==> src/rtl/heart_pkg.sv <==
// Shared definitions for the heart-pattern row path: row count,
// default serializer timing and the serializer FSM state encoding.
package heart_pkg;

  localparam int HEART_NUM_ROWS         = 12;
  localparam int DEF_CLK_DIV            = 4;
  localparam int DEF_SAMPLE_PERIOD      = 128;
  localparam int DEF_CNT_W              = 16;

  typedef enum logic [1:0] {
    ST_IDLE  = 2'd0,
    ST_LOAD  = 2'd1,
    ST_SHIFT = 2'd2,
    ST_LATCH = 2'd3
  } state_t;

  // Counter width able to hold 0..n-1, never narrower than one bit.
  function automatic int cnt_width(input int n);
    int w;
    w = $clog2(n);
    return (w < 1) ? 1 : w;
  endfunction

endpackage

==> src/rtl/heart_sample_timer.sv <==
// Enable-gated modulo counter. o_tick is high for the single cycle in
// which the counter sits at SAMPLE_PERIOD-1 while counting is enabled;
// with enable low the count simply freezes.
module heart_sample_timer
  import heart_pkg::*;
#(
  parameter int SAMPLE_PERIOD = DEF_SAMPLE_PERIOD
) (
  input  logic i_clk,
  input  logic i_reset,
  input  logic i_enable,
  output logic o_tick
);

  localparam int TW = cnt_width(SAMPLE_PERIOD);
  localparam logic [TW-1:0] LAST = TW'(SAMPLE_PERIOD - 1);

  logic [TW-1:0] r_cnt;

  // Free-running count 0..SAMPLE_PERIOD-1, advancing only while enabled.
  always_ff @(posedge i_clk) begin
    if (!i_reset) begin
      r_cnt <= '0;
    end else if (i_enable) begin
      if (r_cnt == LAST) r_cnt <= '0;
      else               r_cnt <= r_cnt + 1'b1;
    end
  end

  assign o_tick = i_enable && (r_cnt == LAST);

endmodule

==> src/rtl/heart_row_serializer.sv <==
// Samples the heart row vector at a fixed period into a one-deep hold
// buffer and shifts each frame MSB-first to an external shift-register
// LED driver (sclk/sdata), finishing each frame with a latch pulse.
//
// Output timing: every output is a flop loaded from the next-state
// decode, so outputs line up with the FSM state of the same cycle and
// there is no combinational path from row_in to any pin.
// Serial interface: sdata is stable for a whole bit (2*CLK_DIV cycles);
// sclk is low for the first CLK_DIV cycles and high for the second, so
// the driver samples sdata on the sclk rising edge at mid-bit.
module heart_row_serializer
  import heart_pkg::*;
#(
  parameter int NUM_ROWS      = HEART_NUM_ROWS,
  parameter int CLK_DIV       = DEF_CLK_DIV,
  parameter int SAMPLE_PERIOD = DEF_SAMPLE_PERIOD,
  parameter int CNT_W         = DEF_CNT_W
) (
  input  logic                clk,
  input  logic                reset,
  input  logic [NUM_ROWS-1:0] row_in,
  input  logic                enable,
  output logic                sclk,
  output logic                sdata,
  output logic                latch,
  output logic                busy,
  output logic                overrun,
  output logic [CNT_W-1:0]    frame_count,
  output logic [1:0]          dbg_state
);

  localparam int BIT_W = cnt_width(NUM_ROWS);
  localparam int DIV_W = cnt_width(2 * CLK_DIV);
  localparam logic [BIT_W-1:0] BIT_LAST   = BIT_W'(NUM_ROWS - 1);
  localparam logic [DIV_W-1:0] DIV_LAST   = DIV_W'(2 * CLK_DIV - 1);
  localparam logic [DIV_W-1:0] SCLK_HI    = DIV_W'(CLK_DIV);
  localparam logic [DIV_W-1:0] LATCH_LAST = DIV_W'(CLK_DIV - 1);

  state_t              r_state;
  state_t              w_nxt_state;
  logic [NUM_ROWS-1:0] r_hold;
  logic                r_hold_valid;
  logic [NUM_ROWS-1:0] r_shift;
  logic [NUM_ROWS-1:0] w_nxt_shift;
  logic [BIT_W-1:0]    r_bit_idx;
  logic [BIT_W-1:0]    w_nxt_bit;
  logic [DIV_W-1:0]    r_div;
  logic [DIV_W-1:0]    w_nxt_div;
  logic                w_frame_done;
  logic                w_tick;
  logic                w_nxt_sclk;
  logic                w_nxt_sdata;
  logic                r_sclk;
  logic                r_sdata;
  logic                r_latch;
  logic                r_busy;
  logic                r_overrun;
  logic [CNT_W-1:0]    r_frame_count;

  heart_sample_timer #(
    .SAMPLE_PERIOD(SAMPLE_PERIOD)
  ) u_timer (
    .i_clk    (clk),
    .i_reset  (reset),
    .i_enable (enable),
    .o_tick   (w_tick)
  );

  // Hold buffer: a tick captures row_in when the buffer is empty or is
  // being drained by LOAD this very cycle; otherwise the sample is lost
  // and the sticky overrun flag records it.
  always_ff @(posedge clk) begin
    if (!reset) begin
      r_hold       <= '0;
      r_hold_valid <= 1'b0;
      r_overrun    <= 1'b0;
    end else begin
      if (w_tick && (!r_hold_valid || (r_state == ST_LOAD))) begin
        r_hold       <= row_in;
        r_hold_valid <= 1'b1;
      end else begin
        if (r_state == ST_LOAD) r_hold_valid <= 1'b0;
        if (w_tick)             r_overrun    <= 1'b1;
      end
    end
  end

  // FSM and datapath registers.
  always_ff @(posedge clk) begin
    if (!reset) begin
      r_state   <= ST_IDLE;
      r_shift   <= '0;
      r_bit_idx <= '0;
      r_div     <= '0;
    end else begin
      r_state   <= w_nxt_state;
      r_shift   <= w_nxt_shift;
      r_bit_idx <= w_nxt_bit;
      r_div     <= w_nxt_div;
    end
  end

  // Next-state decode: LOAD copies the hold buffer, SHIFT walks the bits
  // MSB-first with r_div timing each bit, LATCH reuses r_div for width.
  always_comb begin
    w_nxt_state  = r_state;
    w_nxt_shift  = r_shift;
    w_nxt_bit    = r_bit_idx;
    w_nxt_div    = r_div;
    w_frame_done = 1'b0;
    unique case (r_state)
      ST_IDLE: begin
        if (r_hold_valid) w_nxt_state = ST_LOAD;
      end
      ST_LOAD: begin
        w_nxt_shift = r_hold;
        w_nxt_bit   = BIT_LAST;
        w_nxt_div   = '0;
        w_nxt_state = ST_SHIFT;
      end
      ST_SHIFT: begin
        if (r_div == DIV_LAST) begin
          w_nxt_div = '0;
          if (r_bit_idx == '0) w_nxt_state = ST_LATCH;
          else                 w_nxt_bit   = r_bit_idx - 1'b1;
        end else begin
          w_nxt_div = r_div + 1'b1;
        end
      end
      ST_LATCH: begin
        if (r_div == LATCH_LAST) begin
          w_nxt_div    = '0;
          w_nxt_state  = ST_IDLE;
          w_frame_done = 1'b1;
        end else begin
          w_nxt_div = r_div + 1'b1;
        end
      end
      default: begin
        w_nxt_state = ST_IDLE;
      end
    endcase
  end

  // Pin values for the coming cycle, derived from the next state.
  always_comb begin
    w_nxt_sclk  = 1'b0;
    w_nxt_sdata = 1'b0;
    if (w_nxt_state == ST_SHIFT) begin
      w_nxt_sclk  = (w_nxt_div >= SCLK_HI);
      w_nxt_sdata = w_nxt_shift[w_nxt_bit];
    end
  end

  // Registered outputs and the completed-frame counter.
  always_ff @(posedge clk) begin
    if (!reset) begin
      r_sclk        <= 1'b0;
      r_sdata       <= 1'b0;
      r_latch       <= 1'b0;
      r_busy        <= 1'b0;
      r_frame_count <= '0;
    end else begin
      r_sclk  <= w_nxt_sclk;
      r_sdata <= w_nxt_sdata;
      r_latch <= (w_nxt_state == ST_LATCH);
      r_busy  <= (w_nxt_state != ST_IDLE);
      if (w_frame_done) r_frame_count <= r_frame_count + 1'b1;
    end
  end

  assign sclk        = r_sclk;
  assign sdata       = r_sdata;
  assign latch       = r_latch;
  assign busy        = r_busy;
  assign overrun     = r_overrun;
  assign frame_count = r_frame_count;
  assign dbg_state   = r_state;

endmodule

==> config.mk <==
export PLATFORM = ihp-sg13g2
export DESIGN_NAME = heart_row_serializer
export DESIGN_NICKNAME = d
export VERILOG_FILES = /design/src/rtl/heart_pkg.sv /design/src/rtl/heart_sample_timer.sv /design/src/rtl/heart_row_serializer.sv
export SDC_FILE = /design/constraint.sdc
export NUM_CORES = 1
export LEC_CHECK = 0
export BUFFER_PORTS_ARGS = -buffer_cell sg13g2_buf_2
export CAP_MARGIN = 20
export CORE_MARGIN = 35
export CORE_UTILIZATION = 61
export CTS_CLUSTER_DIAMETER = 100
export CTS_CLUSTER_SIZE = 5
export DETAILED_ROUTE_END_ITERATION = 8
export HOLD_SLACK_MARGIN = 0.06
export PLACE_DENSITY = 0.94
export REMOVE_ABC_BUFFERS = 1
export SETUP_SLACK_MARGIN = 0.1
export SYNTH_ARGS = -nofsm -noshare
export SYNTH_HDL_FRONTEND = slang
export SYNTH_SLANG_ARGS = --single-unit
==> constraint.sdc <==
create_clock -name clk -period 3.8 [get_ports clk]
set_input_delay 0.38 -clock clk [delete_from_list [all_inputs] [get_ports clk]]
set_output_delay 0.38 -clock clk [all_outputs]
set_load 0.02 [all_outputs]
# == Yosys cells after proc, flatten, opt, wreduce, memory -nomap -nowiden ==
# Cells that the tools add are included.
# word_totals
ff_bits,62
latch_bits,0
ram_bits,0
romBits,0
inputBits,15
output_inout_bits,23
elab_cells,57
memories,0
# op_classes
addsub,4
mul,0
div,0
order_cmp,2
n_eq_ne,8
shift,0
muxes,19
n_bitwise,1
n_reduce_logical,10
# ops
cell,n
adder 16 x 1 -> 16 bit (second input constant),1
two-way mux 12 bit,1
case mux 3 bit (3 select lines),1
equality test 2 bit (second input constant),4
two-way mux 2 bit,4
two-way mux 4 bit,2
case mux 2 bit (4 select lines),1
case mux 4 bit (2 select lines),1
adder 7 x 1 -> 7 bit (second input constant),1
equality test 7 bit (second input constant),1
two-way mux 7 bit,1
two-way mux 3 bit,2
< comparator 4 x 5 -> 1 bit (second input constant),1
two-way mux 1 bit,5
binary-select mux 1 bit (select 4 bit),1
logical NOT 4 bit,1
AND reduction 2 bit,2
nonzero test 2 bit,2
subtractor 4 x 1 -> 4 bit (second input constant),1
adder 3 x 1 -> 3 bit (second input constant),1
equality test 3 x 2 -> 1 bit (second input constant),1
equality test 3 bit (second input constant),1
greater-or-equal comparator 3 bit (second input constant),1
equality test 2 x 1 -> 1 bit (second input constant),1
other kinds (5),6

# == Longest topological paths before layout ==
# Gate-level depths: netlist of run 1.
# logic_depth
word_depth,6
depth_mapped,9

# == Hierarchy ==
# Synthesis of run 1 repeated with hierarchy kept, for this count alone.
# unflattened
cells_unflattened,283
area_unflattened_um2,5446.6
# modules_own_cells
mod,n_inst,cells_each,area_per_inst_um2,seq_area_each_um2
heart_row_serializer,1,249,4831.6,2694.4
heart_sample_timer,1,34,615.1,342.9

# == Worst setup path before layout of run 1 ==
# OpenSTA, ideal clock, no wires.
# synth_path
kind,register to register
from,register r_state[0] (netlist: dbg_state[0])
to,register r_frame_count[15] (netlist: frame_count[15])
setup_ps,122
arrival_time_ps,1395
path_slack_ps,2283
stages_incl_launch_ff,8
n_path_buf,0
path_cell_list,dfrbpq_1 nand4_1 nor4_2 and3_2 and4_2 nand4_1 xor2_1 nor2_1
# synth_between
elab_chain_cells,2
# synth_rtl
item,line,text
from (decl),heart_row_serializer.sv:39,state_t r_state;
from (signal assigned),heart_row_serializer.sv:96,r_state <= w_nxt_state;
equality test 2 bit,heart_row_serializer.sv:111,unique case (r_state)
two-way mux 1 bit,heart_row_serializer.sv:111,
to (signal assigned),heart_row_serializer.sv:168,if (w_frame_done) r_frame_count <= r_frame_count + 1'b1;
to (decl),heart_row_serializer.sv:58,logic [CNT_W-1:0] r_frame_count;
# Every way passes these cells.
# A chain may end at the register's enable or synchronous reset.

# == Final worst setup path of run 1 ==
# layout_path
from,register r_state[1] (netlist: dbg_state[1])
to,register r_sdata (netlist: sdata)
# layout_between
elab_chain_cells,5
elab_cells_between_ends,15
classes_between,eq/ne: 4; mux: 9; reduce/logical: 2
# layout_rtl
item,line,text
"parallel branches: the longest is 5 deep, another holds case mux 4 bit (2 select lines)",-,
to (signal assigned),heart_row_serializer.sv:165,r_sdata <= w_nxt_sdata;
to (decl),heart_row_serializer.sv:54,logic r_sdata;
# Several ways; the timed one is not identified. The select of a mux whose other input is x is not followed.

==> impl_metrics.py, run 1 <==
metrics = {
    "outcome": {
        "status": "complete, but fails checks",
        "failed_checks": "fanout limit",
    },
    "synth": {
        "avgSynthCellArea_um2": 19.2,
        "netlist_area_mm2": 0.00543,
        "yosysUniqueCellTypes": 30,
        "ys_seq_area_share_pct": 55.9,
        "ys_ff_latch": 62,
        "synth_top_area_cell": "dfrbpq_1",
        "synth.top_cell.area_share_pct": 55.9,
        "syn_inst": 283,
        "synth_area_leaders": "dfrbpq_1, mux2_1, and2_1, nor2_1, xor2_1",
        "synth_ff_type": "dfrbpq_1",
        "synth.most_common_cell": "dfrbpq_1",
        "yosys_warnings": 1,
        "ys_top_cells_by_count": "dfrbpq_1, nor2_1, and2_1, mux2_1, nand2_1",
    },
    "hold_path": {
        "hold_end": "r_shift[9]",
        "min_from": "reset",
        "hold_path_depth": 2,
        "hold_class": "in2reg",
    },
    "power": {
        "switching_share_pct": 13.8,
        "p_int_uw": 1220,
        "cellPowerDensity_mw_per_mm2": 213,
        "p_sw_uw": 195,
        "clockPowerShare_pct": 34.8,
        "ir_drop_mv": 1.44,
        "power_leakage_uw": 0.165,
        "seq_power_share_pct": 63.0,
        "p_comb_share_pct": 2.2,
    },
    "die": {
        "die_w_um": 164,
        "pin_count": 38,
        "die_area_mm2": 0.0270,
        "start_util_pct": 63.6,
        "taps": 0,
        "die_height_um": 164,
        "design.core.area_mm2": 0.00853,
        "fp-row-count": 24,
    },
    "critical_path": {
        "worstPathMaxFanout": 7,
        "rr_worst_depth": 8,
        "r2r_setup_slack_ns": 1.91,
        "arrival_ns": 2.10,
        "worstSetupEndpointType": "flop",
        "path_cells": "buf_1 -> nand2b_1 -> nor4_2 -> a22oi_1 -> mux4_1 -> a22oi_1 -> o21ai_1 -> a21o_1",
        "path_class": "reg2reg",
        "rr_startpoint": "dbg_state[1]",
        "path_buf_inv": 1,
        "max_stage_delay_ns": 0.36,
        "startpoint_type": "flop",
        "required_ns": 4.01,
        "crit_path_frequent_cell": "a22oi_1",
        "crit_slowest_cell": "a22oi_1",
        "r2r_end": "sdata",
        "cp_top_family": "compound AO/OA/AOI/OAI gates",
    },
    "timing": {
        "finalMaxSlewViolations": 0,
        "drv_fanout": 1,
        "slew_headroom_pct": 83.4,
        "rsz0062_at_grt": "no",
        "worst_pin_slew_ns": 0.417,
        "timing.final.crit_period_ns": 1.89,
        "hold_violations": 0,
        "finalCritPeriodShare_pct": 49.6,
        "worst_clock_skew_ns": 0.00467,
        "final.setup.tns_ns": 0,
        "max_freq_mhz": 530,
        "setup_viol": 0,
    },
    "clock_tree": {
        "tritoncts": "done",
        "postCtsResizedCells": 0,
        "cts_sinks": 62,
        "cts_max_level": 4,
        "insertion_delay_ns": 0.33,
        "cts-root-buf": "buf_4",
        "path_clk_slew_ns": 0.03,
        "postCtsSetupRepairBufs": 0,
        "cts_buffers": 17,
        "hold_buffers": 0,
        "cts_buffer_depth": 2,
    },
    "global_routing": {
        "grt.total_usage_pct": 5.24,
        "grt_max_degree": 17,
        "grt_pass1_wl_mm": 15.6,
        "antenna_found_initial": 0,
        "grt_overflow": 0,
        "grt_pass1_vias": 2318,
    },
    "routing": {
        "num_vias": 2281,
        "drc": 0,
        "wl_per_cell_um": 24.4,
        "wl_metal3_mm": 3.72,
        "first_pass_iters": 4,
        "wl_metal2_mm": 5.74,
        "via_per_inst": 5.66,
        "wl_mm": 9.84,
        "drt_iter0_drc": 188,
        "ant_nets": 0,
        "dr_wl_metal4_um": 379,
        "routed.top_layer": "Metal4",
    },
    "flow_run": {
        "maxCapViolCount": 0,
    },
    "place": {
        "io_buffers": 37,
        "place_area_mm2": 0.00622,
        "gp_congestion": 0.489,
        "place_hpwl_mm": 7.09,
    },
    "cells_and_area": {
        "area_growth_pct": 22.0,
        "final_area_mm2": 0.00662,
        "diodes": 0,
        "nets": 418,
        "drive_gt1_share_pct": 14.4,
    },
}
==> metal layers <==
| metal | vias to the layer above | GRT usage, % |
|---|---|---|
| Metal5 | - | 0 |
| Metal1 | 1184 | - |
| Metal2 | 1031 | 14.8 |
| Metal4 | 0 | 0.100 |
| Metal3 | 66 | 6.94 |
==> power by group through the flow <==
stage	registers (uW)	clock network [uW]	logic [uW]
finish	889	491	31.4
global route	888	524	34.7
CTS	889	498	29.4
detailed placement	897	0	29.3
global placement	897	0	28.7
floorplan	897	0	17.4
==> cell usage in the layout, fill, tap and decap left out, drive strengths merged, types with 2 or more instances in the layout <==
cell type | synthesis | layout
inv | 8 | 10
and2 | 31 | 31
xnor2 | 12 | 12
nor2b | 4 | 4
nor4 | 3 | 3
nand4 | 5 | 5
a22oi | 6 | 6
a21oi | 9 | 9
nor3 | 2 | 2
mux2 | 25 | 25
and4 | 2 | 2
or2 | 3 | 3
xor2 | 13 | 13
mux4 | 3 | 3
nand3 | 10 | 10
nand2 | 14 | 14
buf | 12 | 69
tiehi | 1 | 62
nor2 | 38 | 38
nand2b | 10 | 10
o21ai | 6 | 6
dfrbpq | 62 | 62
==> worst max-delay path by stage <==
stage	start	endpoint	cells past startpoint
after floorplan	dbg_state[1]	sdata	7
after global placement	enable	r_hold[11]	9
after detailed placement	enable	r_hold[3]	9
after CTS	dbg_state[1]	sdata	8
after global routing	dbg_state[1]	sdata	8
final	dbg_state[1]	sdata	8
==> flip-flops by register name, summed over array words and instances (netlist names) <==
| name | count |
|---|---|
| r_hold_valid | 1 |
| overrun | 1 |
| latch | 1 |
| r_bit_idx | 4 |
| r_div | 3 |
| r_hold | 12 |
| dbg_state | 2 |
| busy | 1 |
| sdata | 1 |
| u_timer.r_cnt | 7 |
| sclk | 1 |
| r_shift | 12 |
| frame_count | 16 |
==> logic make-up (layout without fill, tap and decap cells) <==
family / after synthesis / after routing / share of synthesized area (%)
other cells: 1 / 62 / 0.134
compound gates: 23 / 23 / 4.21
mux: 28 / 28 / 10.5
flops: 62 / 62 / 55.9
simple gates: 124 / 124 / 20.0
buf+inv: 20 / 79 / 2.57
xor+xnor: 25 / 25 / 6.68
==> worst register-to-register path, delay by kind of cell (launching register included) <==
kind	cells	stage delay [ns]
simple gates	2	0.44
mux	1	0.30
flops	1	0.21
buf+inv	1	0.13
compound gates	4	0.69
==> cell type report <==
type	count	area (um^2)
flip-flops and latches	62	3040
fillers	328	1910
inverters	8	43.5
clock inverters	2	10.9
clock buffers	17	392
repair buffers	52	445
multi-input cells	200	2250
tie cells	62	450
==> per-stage QoR <==
step           hold slack (ns)  power [uW]  setup slack (ns)  utilization [%]  std cells
6_report                 0.253        1410              1.91             77.6        403
5_1_grt                  0.224        1450              1.81             77.6        403
4_1_cts                  0.240        1420              1.92             77.6        403
3_5_place_dp             0.292         927              1.96             72.9        384
3_3_place_gp             0.283         926              2.03             72.9        384
2_1_floorplan            0.277         914              2.13                -        332
Power figures use the tool's default switching activity.
==> run 2: changes to the inputs <==
- CORE_UTILIZATION: 61 -> 52
- PLACE_DENSITY: 0.94 -> 0.86
- clock period: 3.8 -> 1.6 ns (I/O delays scaled with it)
==> run 2 against run 1 <==
  * The flow still finishes with violations (fanout limit)
  * Sequential power up 140%
  * Core utilization shrank 9.6 points
  * Clock power rose by 140%
  * Critical endpoint is now frame_count[15]
  * Largest power group unchanged
  * Highest routed layer is now Metal5
==> impl_metrics.py, run 2 (synthesis gave the netlist of run 1 again) <==
metrics = {
    "timing": {
        "rsz0062_at_grt": "no",
        "worst_clock_skew_ns": 0.00461,
        "setup_viol": 0,
        "setup_ws_ns": 0.158,
        "timing.final.crit_period_ns": 1.44,
        "slew_headroom_pct": 90.0,
        "finalMaxSlewViolations": 0,
        "drv_fanout": 1,
        "hold_violations": 0,
        "holdWs_ns": 0.0915,
        "worst_pin_slew_ns": 0.252,
        "finalCritPeriodShare_pct": 90.1,
        "final.setup.tns_ns": 0,
        "max_freq_mhz": 694,
    },
    "place": {
        "place_hpwl_mm": 7.06,
        "io_buffers": 37,
        "gp_congestion": 0.490,
        "dp_slack_ns": 0.0126,
    },
    "power": {
        "power.total_uw": 3350,
        "clockPowerShare_pct": 34.8,
        "p_int_uw": 2890,
        "power_leakage_uw": 0.242,
        "cellPowerDensity_mw_per_mm2": 493,
        "switching_share_pct": 13.7,
        "seq_power_share_pct": 63.0,
        "p_sw_uw": 460,
        "ir_drop_mv": 4.84,
        "p_comb_share_pct": 2.3,
    },
    "critical_path": {
        "worstSetupEndpointType": "flop",
        "worstPathMaxFanout": 5,
        "path_class": "reg2reg",
        "endpoint": "frame_count[15]",
        "path_cells": "nand4_1 -> buf_2 -> nor4_2 -> and3_2 -> and4_2 -> nand4_1 -> xor2_1 -> nor2_1",
        "arrival_ns": 1.65,
        "r2r_end": "frame_count[15]",
        "r2r_setup_slack_ns": 0.16,
        "crit_path_frequent_cell": "nand4_1",
        "max_stage_delay_ns": 0.21,
        "required_ns": 1.81,
        "rr_startpoint": "r_div[1]",
        "startpoint_type": "flop",
        "cp-startpoint": "r_div[1]",
        "rr_worst_depth": 8,
        "crit_slowest_cell": "dfrbpq_2",
    },
    "die": {
        "die_area_mm2": 0.0296,
        "die_height_um": 172,
        "start_util_pct": 54.3,
        "fp-row-count": 26,
        "taps": 0,
        "die_w_um": 172,
        "pin_count": 38,
        "design.core.area_mm2": 0.0100,
    },
    "clock_tree": {
        "cts-root-buf": "buf_4",
        "tritoncts": "done",
        "insertion_delay_ns": 0.33,
        "cts_buffer_depth": 2,
        "cts_max_level": 4,
        "cts_buffers": 17,
        "path_clk_slew_ns": 0.03,
        "cts_sinks": 62,
    },
    "cells_and_area": {
        "layout_common_cells": "tiehi, dfrbpq_1, buf_2",
        "largest_register_ffs": 16,
        "diodes": 0,
        "area_growth_pct": 25.3,
        "drive_gt1_share_pct": 16.5,
        "nets": 434,
        "final_common_cell": "tiehi",
    },
    "flow_run": {
        "maxCapViolCount": 0,
    },
    "global_routing": {
        "grt_pass1_wl_mm": 14.1,
        "grt.total_usage_pct": 4.35,
        "grt.busiest_layer": "Metal2",
        "metal4_usage_pct": 0.0759,
        "grt_max_degree": 17,
        "use_metal3_pct": 6.30,
        "grt_overflow": 0,
        "use_metal2_pct": 11.6,
        "antenna_found_initial": 0,
        "grt_pass1_vias": 2250,
    },
    "routing": {
        "via_per_inst": 5.22,
        "first_pass_iters": 4,
        "wl_per_cell_um": 21.9,
        "drc": 0,
        "wl_mm": 9.16,
        "num_vias": 2186,
        "drt_iter0_drc": 111,
        "ant_nets": 0,
    },
    "outcome": {
        "status": "complete, but fails checks",
        "failed_checks": "fanout limit",
    },
    "hold_path": {
        "hold_class": "in2reg",
    },
}
==> run 2: cell types whose count changed in the layout (fill, tap and decap cells not counted), sizes merged <==
cell         change
dlygate4sd3      +2
buf             +14
==> run 2: timing repair <==
action                                  CTS  global route
hold buffers                              2             0
setup buffers                             3             6
pin swaps                                 3             9
hold endpoints to repair                  5             0
cloned                                    0             0
gates resized for setup                   0            10
endpoints found under the setup margin    5            12
==> run 2: power by group through the flow <==
stage	registers (uW)	clock network (uW)	logic [uW]
floorplan	2130	0	41.4
global placement	2130	0	69.5
detailed placement	2130	0	69.9
CTS	2110	1190	73.3
global route	2110	1250	85.3
finish	2110	1170	75.9
==> run 2: how the worst min path moves through the flow <==
stage	from	to	slack, ns	cells after the start
2_1_floorplan	reset	r_bit_idx[0]	0.25	1
3_3_place_gp	overrun	overrun	0.28	2
3_5_place_dp	overrun	overrun	0.29	2
4_1_cts	row_in[6]	r_hold[6]	0.08	3
5_1_grt	row_in[7]	r_hold[7]	0.07	3
6_report	row_in[6]	r_hold[6]	0.09	3
==> run 2: layer usage <==
layer,routed length [um],up-vias
Metal1,-,1215
Metal2,5230,918
Metal3,3540,51
Metal4,370,2
Metal5,18,-
==> run 2: layout make-up <==
type / count / area [um^2]
fill: 455 / 3200
sequential: 62 / 3040
multi-input combinational: 200 / 2260
timing repair buffer: 68 / 608
tie: 62 / 450
clock buffer: 17 / 392
inverter: 8 / 43.5
clock inverter: 2 / 10.9
==> run 2: worst max-delay path, delay by kind of cell (launching register included) <==
kind,cells,cell delay [ns]
flops,1,0.21
buf+inv,1,0.11
simple gates,6,0.86
xor+xnor,1,0.13
==> run 2: stage by stage <==
| stage | area, um^2 | instances | util [%] |
|---|---|---|---|
| 3_3_place_gp | 6260 | 389 | 62.6 |
| 2_1_floorplan | 5780 | 332 | - |
| 3_5_place_dp | 6260 | 389 | 62.6 |
| 5_1_grt | 6800 | 419 | 68.0 |
| 6_report | 6800 | 419 | 68.0 |
| 4_1_cts | 6720 | 413 | 67.2 |
==> run 3: changes to the inputs <==
- SYNTH_HIERARCHICAL: default -> 1
==> run 3 against run 2 <==
  * The run still ends with fanout limit unresolved
  * Critical path depth grew 1
  * Clock power is essentially flat
  * Critical path type unchanged
  * Critical endpoint is now sdata
  * Core utilization shrank 0.64 points
  * Total power is essentially flat
  * Area after synthesis grew 0.30%
  * First-iteration DRC count grew 57%
==> impl_metrics.py, run 3 <==
metrics = {
    "global_routing": {
        "grt_pass1_wl_mm": 14.2,
        "grt_pass1_vias": 2194,
        "antenna_found_initial": 0,
        "grt.total_usage_pct": 4.44,
        "grt_max_degree": 17,
        "grt_overflow": 0,
    },
    "synth": {
        "synth_ff_type": "dfrbpq_1",
        "ys_top_cells_by_count": "dfrbpq_1, and2_1, nor2_1, mux2_1, nand2_1",
        "synth.most_common_cell": "dfrbpq_1",
        "yosysUniqueCellTypes": 32,
        "avgSynthCellArea_um2": 19.2,
        "syn_inst": 283,
        "yosys_warnings": 4,
        "netlist_area_mm2": 0.00545,
        "ys_ff_latch": 62,
        "synth.top_cell.area_share_pct": 55.8,
        "synth_top_area_cell": "dfrbpq_1",
        "synth_area_leaders": "dfrbpq_1, mux2_1, and2_1, nor2_1, xnor2_1",
        "ys_seq_area_share_pct": 55.8,
    },
    "critical_path": {
        "worstPathMaxFanout": 8,
        "required_ns": 1.82,
        "arrival_ns": 1.68,
        "max_stage_delay_ns": 0.24,
        "path_buf_inv": 2,
        "startpoint_type": "flop",
        "rr_worst_depth": 9,
        "crit_path_frequent_cell": "buf_1",
        "r2r_end": "sdata",
        "path_cells": "nand2_2 -> buf_1 -> o21ai_1 -> nand3_1 -> buf_1 -> mux2_1 -> nor2b_1 -> nor4_1 -> a21o_1",
        "r2r_setup_slack_ns": 0.14,
        "rr_startpoint": "r_div[0]",
        "path_class": "reg2reg",
        "crit_slowest_cell": "dfrbpq_1",
        "worstSetupEndpointType": "flop",
        "cp_top_family": "simple AND/OR/NAND/NOR gates",
    },
    "routing": {
        "drc": 0,
        "num_vias": 2236,
        "wl_mm": 9.29,
        "via_per_inst": 5.35,
        "first_pass_iters": 4,
        "drt_iter0_drc": 174,
        "wl_per_cell_um": 22.2,
        "ant_nets": 0,
    },
    "timing": {
        "final.setup.tns_ns": 0,
        "max_freq_mhz": 684,
        "setup_viol": 0,
        "setup_ws_ns": 0.139,
        "rsz0062_at_grt": "yes",
        "worst_pin_slew_ns": 0.252,
        "finalCritPeriodShare_pct": 91.3,
        "finalMaxSlewViolations": 0,
        "slew_headroom_pct": 89.9,
        "timing.final.crit_period_ns": 1.46,
        "worst_clock_skew_ns": 0.00718,
        "hold_violations": 0,
        "drv_fanout": 1,
    },
    "cells_and_area": {
        "final_common_cell": "tiehi",
        "nets": 433,
        "final_util_pct": 67.4,
        "largest_register_ffs": 16,
        "layout_common_cells": "tiehi, dfrbpq_1, buf_2",
        "n_fill_cell": 478,
        "drive_gt1_share_pct": 15.8,
        "diodes": 0,
        "fin_cells": 418,
        "area_growth_pct": 24.3,
    },
    "outcome": {
        "failed_checks": "fanout limit",
        "status": "complete, but fails checks",
    },
    "clock_tree": {
        "cts-root-buf": "buf_4",
        "cts_max_level": 4,
        "tritoncts": "done",
        "insertion_delay_ns": 0.33,
        "path_clk_slew_ns": 0.03,
        "cts_sinks": 62,
        "cts_buffers": 17,
        "cts_buffer_depth": 2,
    },
    "die": {
        "pin_count": 38,
        "die_height_um": 172,
        "taps": 0,
        "die_area_mm2": 0.0297,
        "start_util_pct": 54.2,
        "die_w_um": 172,
        "design.core.area_mm2": 0.0100,
        "fp-row-count": 26,
    },
    "place": {
        "gp_congestion": 0.476,
        "io_buffers": 37,
        "place_hpwl_mm": 7.23,
        "dp.cells": 390,
        "dp_slack_ns": 0.0626,
    },
    "hold_path": {
        "min_from": "row_in[10]",
        "hold_end": "r_hold[10]",
        "hold_class": "in2reg",
        "hold_path_depth": 3,
    },
    "power": {
        "power_leakage_uw": 0.242,
        "cellPowerDensity_mw_per_mm2": 495,
        "ir_drop_mv": 3.68,
        "power.total_uw": 3350,
    },
    "flow_run": {
        "maxCapViolCount": 0,
    },
}
[run 3: changes by cell type in the layout (fill, tap and decap cells not counted), sizes merged, moves of 3 or more]
cell,previous run,this run
nor3,2,5
a21oi,9,12
xor2,13,10
nor2,38,31
[run 3: final cells by class]
cell class                 instances  area (um^2)  area share, %
tie                               62          450           6.65
timing repair buffer              66          559           8.25
clock buffer                      17          392           5.79
inverter                          10         54.4          0.804
sequential                        62         3040           44.9
clock inverter                     2         10.9          0.161
multi-input combinational        199         2260           33.4
[run 3: repair_timing]
item	in CTS	in global routing
setup endpoints to repair	3	13
hold buffers	1	0
endpoints found under the hold margin	1	0
gates cloned	0	0
pin swaps	2	4
setup buffers	3	5
resized for setup	0	5
[run 3: per-layer routing]
metal	track usage [%]	wire (um)	up-vias
Metal5	0	0	-
Metal3	6.04	3500	65
Metal1	-	-	1215
Metal2	12.4	5430	956
Metal4	0	365	0
[run 3: report_power, final]
group | internal [uW] | switching (uW)
Sequential | 2110 | 4.39
Clock | 755 | 410
Combinational | 30.8 | 46.4
[run 3: metrics by stage]
step / area (um^2) / hold slack (ns)
2_1_floorplan: 5800 / 0.247
3_5_place_dp: 6280 / 0.288
3_3_place_gp: 6280 / 0.280
6_report: 6770 / 0.0917
4_1_cts: 6730 / 0.0767
5_1_grt: 6770 / 0.0643
[run 3: cells by family (layout without fill, tap and decap cells)]
family | Yosys count | in the layout | synth area share, %
AND/OR/NAND/NOR | 121 | 121 | 20.1
flip-flops | 62 | 62 | 55.8
multiplexers | 29 | 29 | 10.8
AO/OA/AOI/OAI | 27 | 27 | 4.83
XOR/XNOR | 22 | 22 | 5.86
buffers and inverters | 20 | 95 | 2.47
other | 2 | 62 | 0.266
[run 3: worst max path at each step]
| stage | from | endpoint | slack, ns | cells after the start |
|---|---|---|---|---|
| 5_1_grt | r_div[0] | sdata | 0.09 | 8 |
| 4_1_cts | dbg_state[1] | frame_count[14] | 0.11 | 7 |
| 6_report | r_div[0] | sdata | 0.14 | 9 |
| 2_1_floorplan | dbg_state[1] | sdata | -0.07 | 7 |
| 3_3_place_gp | dbg_state[1] | sdata | 0.12 | 7 |
| 3_5_place_dp | r_div[2] | sdata | 0.06 | 7 |
[run 3: tightest hold or removal path, stage by stage]
cell and delay [ns]:
buf_2 0.06, mux2_1 0.11, and2_1 0.07
